**src/rtl/lbm_moment_sequencer.sv**
```systemverilog
// Serial D2Q9 moment engine: one shared add/sub datapath folds nine distributions into rho/jx/jy,
// with a held result register so the next node can accumulate while downstream is stalled.
module lbm_moment_sequencer #(
   parameter int unsigned DATA_WIDTH = 64,
   parameter int unsigned NODE_W     = 16
) (
   input  logic                  i_clk,
   input  logic                  i_rst,
   input  logic                  i_flush,
   input  logic                  i_f_valid,
   output logic                  o_f_ready,
   input  logic [DATA_WIDTH-1:0] i_f_data,
   output logic                  o_busy,
   output logic                  o_m_valid,
   input  logic                  i_m_ready,
   output logic [DATA_WIDTH-1:0] o_rho,
   output logic [DATA_WIDTH-1:0] o_jx,
   output logic [DATA_WIDTH-1:0] o_jy,
   output logic [NODE_W-1:0]     o_node_cnt
);

   typedef enum logic [3:0] {
      PhS0, PhS1, PhS2, PhS3, PhS4, PhS5, PhS6, PhS7, PhS8
   } phase_e;

   typedef enum logic {OutEmpty, OutFull} out_e;

   typedef enum logic [1:0] {DirZero, DirPos, DirNeg} dir_e;

   phase_e r_phase, w_phase_d;
   out_e   r_out, w_out_d;

   logic [DATA_WIDTH-1:0] r_acc_rho, r_acc_jx, r_acc_jy;
   logic [DATA_WIDTH-1:0] w_acc_rho_d, w_acc_jx_d, w_acc_jy_d;
   logic [DATA_WIDTH-1:0] r_rho, r_jx, r_jy;
   logic [DATA_WIDTH-1:0] w_rho_d, w_jx_d, w_jy_d;
   logic [DATA_WIDTH-1:0] w_sum_rho, w_sum_jx, w_sum_jy;
   logic [NODE_W-1:0]     r_node_cnt, w_node_cnt_d;

   logic w_full, w_f_ready, w_accept, w_handoff, w_last;
   dir_e w_ex_dir, w_ey_dir;

   function automatic logic [DATA_WIDTH-1:0] apply_dir(input logic [DATA_WIDTH-1:0] acc,
                                                       input logic [DATA_WIDTH-1:0] f,
                                                       input dir_e dir);
      logic [DATA_WIDTH-1:0] res;
      res = acc;
      unique case (dir)
         DirPos:  res = acc + f;
         DirNeg:  res = acc - f;
         default: res = acc;
      endcase
      return res;
   endfunction

   // Lattice direction table: ex = {0,1,0,-1,0,1,-1,-1,1}, ey = {0,0,1,0,-1,1,1,-1,-1}.
   always_comb begin
      w_ex_dir = DirZero;
      w_ey_dir = DirZero;
      unique case (r_phase)
         PhS1:    begin w_ex_dir = DirPos;  w_ey_dir = DirZero; end
         PhS2:    begin w_ex_dir = DirZero; w_ey_dir = DirPos;  end
         PhS3:    begin w_ex_dir = DirNeg;  w_ey_dir = DirZero; end
         PhS4:    begin w_ex_dir = DirZero; w_ey_dir = DirNeg;  end
         PhS5:    begin w_ex_dir = DirPos;  w_ey_dir = DirPos;  end
         PhS6:    begin w_ex_dir = DirNeg;  w_ey_dir = DirPos;  end
         PhS7:    begin w_ex_dir = DirNeg;  w_ey_dir = DirNeg;  end
         PhS8:    begin w_ex_dir = DirPos;  w_ey_dir = DirNeg;  end
         default: begin w_ex_dir = DirZero; w_ey_dir = DirZero; end
      endcase
   end

   assign w_full    = (r_out == OutFull);
   // The final beat can only stall when the held result has nowhere to go.
   assign w_f_ready = !i_rst && !i_flush && !((r_phase == PhS8) && w_full && !i_m_ready);
   assign w_accept  = i_f_valid && w_f_ready;
   assign w_handoff = w_full && i_m_ready;
   assign w_last    = w_accept && (r_phase == PhS8);

   assign w_sum_rho = r_acc_rho + i_f_data;
   assign w_sum_jx  = apply_dir(r_acc_jx, i_f_data, w_ex_dir);
   assign w_sum_jy  = apply_dir(r_acc_jy, i_f_data, w_ey_dir);

   always_comb begin
      w_phase_d = r_phase;
      if (i_flush) begin
         w_phase_d = PhS0;
      end else if (w_accept) begin
         if (r_phase == PhS8) begin
            w_phase_d = PhS0;
         end else begin
            w_phase_d = phase_e'(r_phase + 4'd1);
         end
      end
   end

   always_comb begin
      w_out_d = r_out;
      unique case (r_out)
         OutEmpty: if (w_last) w_out_d = OutFull;
         OutFull: begin
            if (w_last) begin
               w_out_d = OutFull;
            end else if (i_m_ready) begin
               w_out_d = OutEmpty;
            end
         end
         default: w_out_d = OutEmpty;
      endcase
   end

   always_comb begin
      w_acc_rho_d  = r_acc_rho;
      w_acc_jx_d   = r_acc_jx;
      w_acc_jy_d   = r_acc_jy;
      w_rho_d      = r_rho;
      w_jx_d       = r_jx;
      w_jy_d       = r_jy;
      w_node_cnt_d = r_node_cnt;
      if (w_accept) begin
         // S0 loads rather than adds, so no explicit clear is needed between nodes.
         if (r_phase == PhS0) begin
            w_acc_rho_d = i_f_data;
            w_acc_jx_d  = '0;
            w_acc_jy_d  = '0;
         end else begin
            w_acc_rho_d = w_sum_rho;
            w_acc_jx_d  = w_sum_jx;
            w_acc_jy_d  = w_sum_jy;
         end
      end
      if (w_last) begin
         w_rho_d = w_sum_rho;
         w_jx_d  = w_sum_jx;
         w_jy_d  = w_sum_jy;
      end
      if (w_handoff) begin
         w_node_cnt_d = r_node_cnt + 1'b1;
      end
   end

   always_ff @(posedge i_clk) begin
      if (i_rst) begin
         r_phase <= PhS0;
         r_out   <= OutEmpty;
      end else begin
         r_phase <= w_phase_d;
         r_out   <= w_out_d;
      end
   end

   always_ff @(posedge i_clk) begin
      if (i_rst) begin
         r_acc_rho  <= '0;
         r_acc_jx   <= '0;
         r_acc_jy   <= '0;
         r_rho      <= '0;
         r_jx       <= '0;
         r_jy       <= '0;
         r_node_cnt <= '0;
      end else begin
         r_acc_rho  <= w_acc_rho_d;
         r_acc_jx   <= w_acc_jx_d;
         r_acc_jy   <= w_acc_jy_d;
         r_rho      <= w_rho_d;
         r_jx       <= w_jx_d;
         r_jy       <= w_jy_d;
         r_node_cnt <= w_node_cnt_d;
      end
   end

   assign o_f_ready  = w_f_ready;
   assign o_busy     = (r_phase != PhS0);
   assign o_m_valid  = w_full;
   assign o_rho      = r_rho;
   assign o_jx       = r_jx;
   assign o_jy       = r_jy;
   assign o_node_cnt = r_node_cnt;

endmodule

```
**config.mk**
```make
export PLATFORM = asap7
export DESIGN_NAME = lbm_moment_sequencer
export DESIGN_NICKNAME = d
export VERILOG_FILES = /design/src/rtl/lbm_moment_sequencer.sv
export SDC_FILE = /design/constraint.sdc
export NUM_CORES = 2
export LEC_CHECK = 0
export BUFFER_PORTS_ARGS = -buffer_cell BUFx4_ASAP7_75t_R
export CAP_MARGIN = 15
export CORE_MARGIN = 3
export CORE_UTILIZATION = 50
export CORNER = TC
export DETAILED_ROUTE_END_ITERATION = 8
export PLACE_DENSITY = 0.79
export REMOVE_ABC_BUFFERS = 1
export SYNTH_ARGS = -nofsm -noshare
export SYNTH_HDL_FRONTEND = slang
export SYNTH_SLANG_ARGS = --single-unit
```
**constraint.sdc**
```tcl
# times in ps, capacitances in fF
create_clock -name i_clk -period 910 [get_ports i_clk]
set_input_delay 182 -clock i_clk [delete_from_list [all_inputs] [get_ports i_clk]]
set_output_delay 182 -clock i_clk [all_outputs]
set_load 1 [all_outputs]
```
======== After elaboration in Yosys (flattened, before gate mapping) ========
Memory sizes are Yosys's and may differ from the RTL's. A register that Yosys moved wholly into a read port is not among the register bits.
Cells that the tools add are included.
word-level totals
  flip-flop bits (word level) ............. 405
  bits in latches ......................... 0
  output and inout port bits .............. 211
  memories kept ........................... 1
  word-level logic and storage cells ...... 49
  memory bits (read-only) ................. 64
  memory bits (writable) .................. 0
  input port bits ......................... 69
memories
  name             depth  width  rd ports  clocked after Yosys merged registers in  wr ports  RTL line  text
  (no name shown)  16     4      1         1                                        0         60        unique case (r_phase)
cells by class
  add/sub/neg operators ................... 7
  div/mod/pow operators ................... 0
  reductions and logical operators ........ 14
  mux-type cells .......................... 12
  shift-type cells ........................ 0
  bitwise gates (word level) .............. 1
  eq/ne operators ......................... 5
  $mul .................................... 0
  $lt $le $gt $ge ......................... 0
operator list
  operator                                                                count
  64-bit case mux with 2 select lines                                     2
  64-bit adder                                                            3
  64-bit 2-to-1 mux                                                       3
  64-bit subtractor                                                       2
  16-bit by 1-bit adder with 16-bit output (second input constant)        1
  4-bit 2-to-1 mux                                                        3
  1-bit logical AND                                                       7
  4-bit by 1-bit adder with 4-bit output (second input constant)          1
  2-bit by 1-bit equality test with 1-bit output (second input constant)  2
  2-bit equality test (second input constant)                             2
  4-bit equality test (second input constant)                             1
  1-bit logical NOT                                                       4
  4-bit logical NOT                                                       1
  4-bit nonzero test                                                      1
  1-bit 2-to-1 mux                                                        3
  1-bit case mux with 2 select lines                                      1
  2-bit OR reduction                                                      1
  1-bit inverter                                                          1

======== Depth between registers and ports, before layout ========
  depth in word-level cells ............... 9
  gate-level depth with buffers ........... 20
  mapped depth without buffers ............ 18

======== Worst setup path before layout ========
No wires, ideal clock.
  kind .................................... in2reg
  start point ............................. in i_f_data[0]
  end point ............................... reg r_acc_rho[62]
  path slack .............................. 49.5 ps
  arrival time ............................ 840.7 ps
  required time ........................... 890.3 ps
  buffers on the path ..................... 3
  cell stages on the path ................. 20
  library setup time ...................... 19.7 ps
  path through ............................ BUFx2 > BUFx2 > AND2x2 > FAx1 > INVx1 > MAJx2 > AND3x1 > OA211x2 > AO221x1 > AO21x1 > AO211x2 > AO21x1 > AO21x1 > AO221x1 > BUFx2 > AO21x1 > AO21x1 > AO221x1 > NOR3x1 > OA31x2
on the way
  cells in the longest elaborated chain, start to end .. 2
RTL lines
  what                  RTL line  text
  from (decl)           12        input logic [DATA_WIDTH-1:0] i_f_data,
  64-bit adder          80        assign w_sum_rho = r_acc_rho + i_f_data;
  64-bit 2-to-1 mux     122       if (r_phase == PhS0) begin
  to (signal assigned)  162       r_acc_rho <= w_acc_rho_d;
  to (decl)             33        logic [DATA_WIDTH-1:0] r_acc_rho, r_acc_jx, r_acc_jy;
No other way between the ends.
A chain may end at the register's enable or synchronous reset.

======== Worst setup path after layout ========
  start point ............................. in i_f_data[1]
  end point ............................... reg r_jy[62] (netlist: o_jy[62])
on the way
  cells in the longest elaborated chain, start to end .. 2
  elaborated cells on any way between the ends .. 3
  classes of those cells .................. 2 x add/sub; 1 x mux
RTL lines
  what                                               RTL line  text
  64-bit subtractor or 64-bit adder (tied branches)  50, 49
  64-bit case mux with 2 select lines *              48        unique case (dir)
  to (signal assigned)                               167       r_jy <= w_jy_d;
  to (decl)                                          35        logic [DATA_WIDTH-1:0] r_rho, r_jx, r_jy;
Every way passes the cells marked *; elsewhere a longest branch is shown, timed or not.

==> results by group <==
Worst setup path
  • Top Family by Delay on Critical Path: simple AND/OR/NAND/NOR gates
  • WS Path Type: in -> reg
  • FF-to-FF setup slack: 170 ps
  • Most used cell, CP: XNOR2x2
  • Slowest cell on the critical path: OR5x1
  • CP bufs+invs: 2
  • R2r endpoint: r_acc_rho[62]$_SDFFE_PP0P_
  • CP max stage delay: 79 ps
  • Data required, critical path: 1001 ps
  • Crit path DAT: 872 ps
  • CP Max Fanout: 16
  • CP Capture Type: register
  • Worst R2R Start: r_acc_rho[0]$_SDFFE_PP0P_
  • Startpoint class of the critical path: input pin
  • Worst-case reg-to-reg path depth: 18
  • Critical-path cell list: BUFx4, OR5x1, OR3x1, BUFx3, OR3x1, OA21x2, AO32x1, XNOR2x2, OR4x1, OR5x1, OA21x2, OA211x2, XNOR2x2, AOI22x1, XNOR2x2, OA211x2

CTS
  • CTS Buf Count: 25
  • CTS root buffer: BUFx8
  • Post-CTS Setup Repair Bufs: 0
  • TritonCTS clock tree: built
  • Cts repair resizes: 0
  • Register clock-pin slew on the reported worst setup and hold paths: 19 ps
  • Cts hold-fix bufs: 0
  • Worst-skew pair later-pin latency: 105 ps
  • H-tree levels: 1
  • Max clock buf depth: 3
  • CTS sink cnt: 409

Cells and area
  • Fin util: 53.1%
  • Layout area overhead: 4.94%
  • Filler Cell Count: 6220
  • Fin nets: 5279
  • Share of cells above drive strength 1: 43.2%
  • # diodes: 0
  • Final instance area: 640 um2

Pwr
  • Pwr Total: 0.00161 W
  • Static leakage: 644 nW
  • Switching share of power: 36.7%
  • Part of the power in registers: 34.7%
  • Power per cell area: 2520 mW/mm2
  • Switch Pwr: 0.000591 W
  • Pint: 0.00102 W
  • Peak supply drop: 1.78 mV
  • Power share of the clock group: 26.5%
  • Logic pwr share: 38.8%

STA
  • Fin Clk Skew: 11.3 ps
  • Setup Viol. Count Final: 0
  • Hold WS: 58.3 ps
  • F_max: 1280 MHz
  • Fin. max-slew vios: 0
  • Fin. Hold Viols: 0
  • Setup tns final: 0 ps
  • Worst rel slew slack: 8.32%
  • Final period utilization: 85.8%
  • RSZ-0062 raised after global routing: no
  • Worst slew pin tran: 293 ps
  • Tmin final: 781 ps

Synthesis
  • Cell area after synthesis: 610 um2
  • Syn Area/Cell: 0.118 um2
  • Synth area leader: DFFHQNx1
  • Leading register cell type out of synthesis: DFFHQNx1
  • Most frequent cells after synthesis: INVx1, DFFHQNx1, AND2x2
  • Synth Register Bits: 409
  • Yosys warning count: 1
  • Post-Synthesis Cells: 5179
  • Share of the yosys chip area belonging to registers: 19.6%
  • Synth top area share: 19.6%
  • Synth top area cells: DFFHQNx1, XNOR2x2, AND2x2, OA211x2, OA21x2
  • Unique cell type count in the Yosys netlist: 48
  • Fraction of registers with async set/reset: 0%
  • Top-count cell post-synth: INVx1

Route
  • WL final: 17.5 mm
  • Drt initial violations: 1282
  • Wire per inst: 3.15 um
  • TritonRoute pass-1 iters: 6
  • Post-route ant nets: 0
  • Vias: 49454
  • Drt drc: 0
  • Post-DR vias/cell: 8.92

Die
  • DIE WIDTH: 40.9 um
  • Initial Util: 50.6%
  • Die Area: 0.00167 mm2
  • CORE AREA: 0.00121 mm2
  • Ports: 280
  • Die height: 40.9 um
  • Num rows: 128

Worst hold path
  • Hold path depth: 1
  • Min-delay worst type: reg -> reg
  • Hold wc startpoint: o_jy[43]$_SDFFE_PP0P_
  • Worst-case hold path end point: o_jy[43]$_SDFFE_PP0P_

GRT
  • Global Route Usage Sum: 11.9%
  • First-pass GRT wire length: 25.2 mm
  • Global route overflow: 0
  • Pin count of the biggest net entering global routing: 120
  • Vias in the first global route: 43230

Outcome
  • Status: finished clean

Placement
  • Placed cell area: 628 um2
  • HPWL after DPL: 13.5 mm
  • Port buffer count: 279
  • Final GP Congestion: 0.675

Flow run
  • Max-Cap Viols: 0
## metrics by stage
step	worst slack, ps	cells
2_1_floorplan	-215	4827
3_3_place_gp	51.6	5499
3_5_place_dp	47.1	5499
4_1_cts	150	5542
5_1_grt	129	5544
6_report	129	5544
## power groups by stage
stage / clock network (W) / logic [W] / registers [W]
2_1_floorplan: 0 / 0.000493 / 0.000580
3_3_place_gp: 0 / 0.000612 / 0.000579
3_5_place_dp: 0 / 0.000616 / 0.000579
4_1_cts: 0.000429 / 0.000618 / 0.000561
5_1_grt: 0.000445 / 0.000645 / 0.000558
6_report: 0.000427 / 0.000626 / 0.000560
## metal layers
| metal | global-route usage (%) | wire (um) | part of all wire, % |
|---|---|---|---|
| M2 | 24.5 | 5390 | 31 |
| M3 | 25.6 | 8760 | 50 |
| M4 | 3.78 | 2520 | 14 |
| M5 | 3.15 | 797 | 4.6 |
| M6 | 0.0733 | 14 | 0.080 |
| M7 | 0 | 6 | 0.034 |
## cells by family (layout without fill, tap and decap cells)
family                   Yosys count  count (layout)  synth area share [%]
AO/OA/AOI/OAI                   1553            1553                  31.1
XOR/XNOR                         472             472                  12.4
adder cells (fa/ha/maj)          128             128                  2.79
buffers and inverters            896             940                  8.23
flip-flops                       409             409                  19.6
AND/OR/NAND/NOR                 1721            1721                  25.9
## worst register-to-register path: stages, from the launching register on
cell and delay [ps]:
DFFHQNx1 59, INVx1 23, AND2x2 30, FAx1 47
INVx1 27, MAJx2 35, AND3x1 26, OA211x2 39
AO221x1 39, AO21x1 36, AO211x2 35, AO21x1 41
AO21x1 40, AO221x1 53, AO21x1 45, AO21x1 46
AO221x1 49, NOR3x1 18, OA31x2 35
## how the worst max path moves through the flow
stage                            startpoint                        end  slack [ps]  depth (start not counted)
floorplan           r_phase[0]$_SDFFE_PP0P_  r_acc_jy[62]$_SDFFE_PP0P_        -215                          6
global placement                i_f_data[1]      o_jy[62]$_SDFFE_PP0P_          52                         16
detailed placement              i_f_data[1]      o_jy[62]$_SDFFE_PP0P_          47                         16
CTS                             i_f_data[1]      o_jy[62]$_SDFFE_PP0P_         150                         16
global route                    i_f_data[1]      o_jy[62]$_SDFFE_PP0P_         129                         16
finish                          i_f_data[1]      o_jy[62]$_SDFFE_PP0P_         129                         16
## cell type report
class / count / area [um2] / area share, %
tap: 321 / 9.36 / 1.46
clock buffer: 35 / 9.29 / 1.45
clock inverter: 8 / 1.21 / 0.189
multi-input combinational: 3874 / 440 / 68.8
sequential: 409 / 119 / 18.6
timing repair buffer: 353 / 36.6 / 5.72
inverter: 544 / 23.9 / 3.73
## placed cells by master (no fill, tap or decap), types with 108 or more instances in the layout
cell type,count
AO21x1,318
OR2x2,208
BUFx4,279
OR3x1,216
MAJx2,125
INVx1,542
XNOR2x2,358
OAI21x1,108
XOR2x2,108
AND3x1,225
NAND2x1,270
OA211x2,254
OA21x2,285
NOR2x1,184
AND2x2,399
DFFHQNx1,409
## sequential cells by signal (all words and copies together), names as in the netlist
register and count:
o_jx 64, o_jy 64, o_rho 64, r_acc_jx 64
r_acc_jy 64, r_acc_rho 64, o_node_cnt 16, r_phase 4
w_ex_dir 2, w_ey_dir 2, o_m_valid 1
Note: power is estimated with default switching activity, not from simulation.
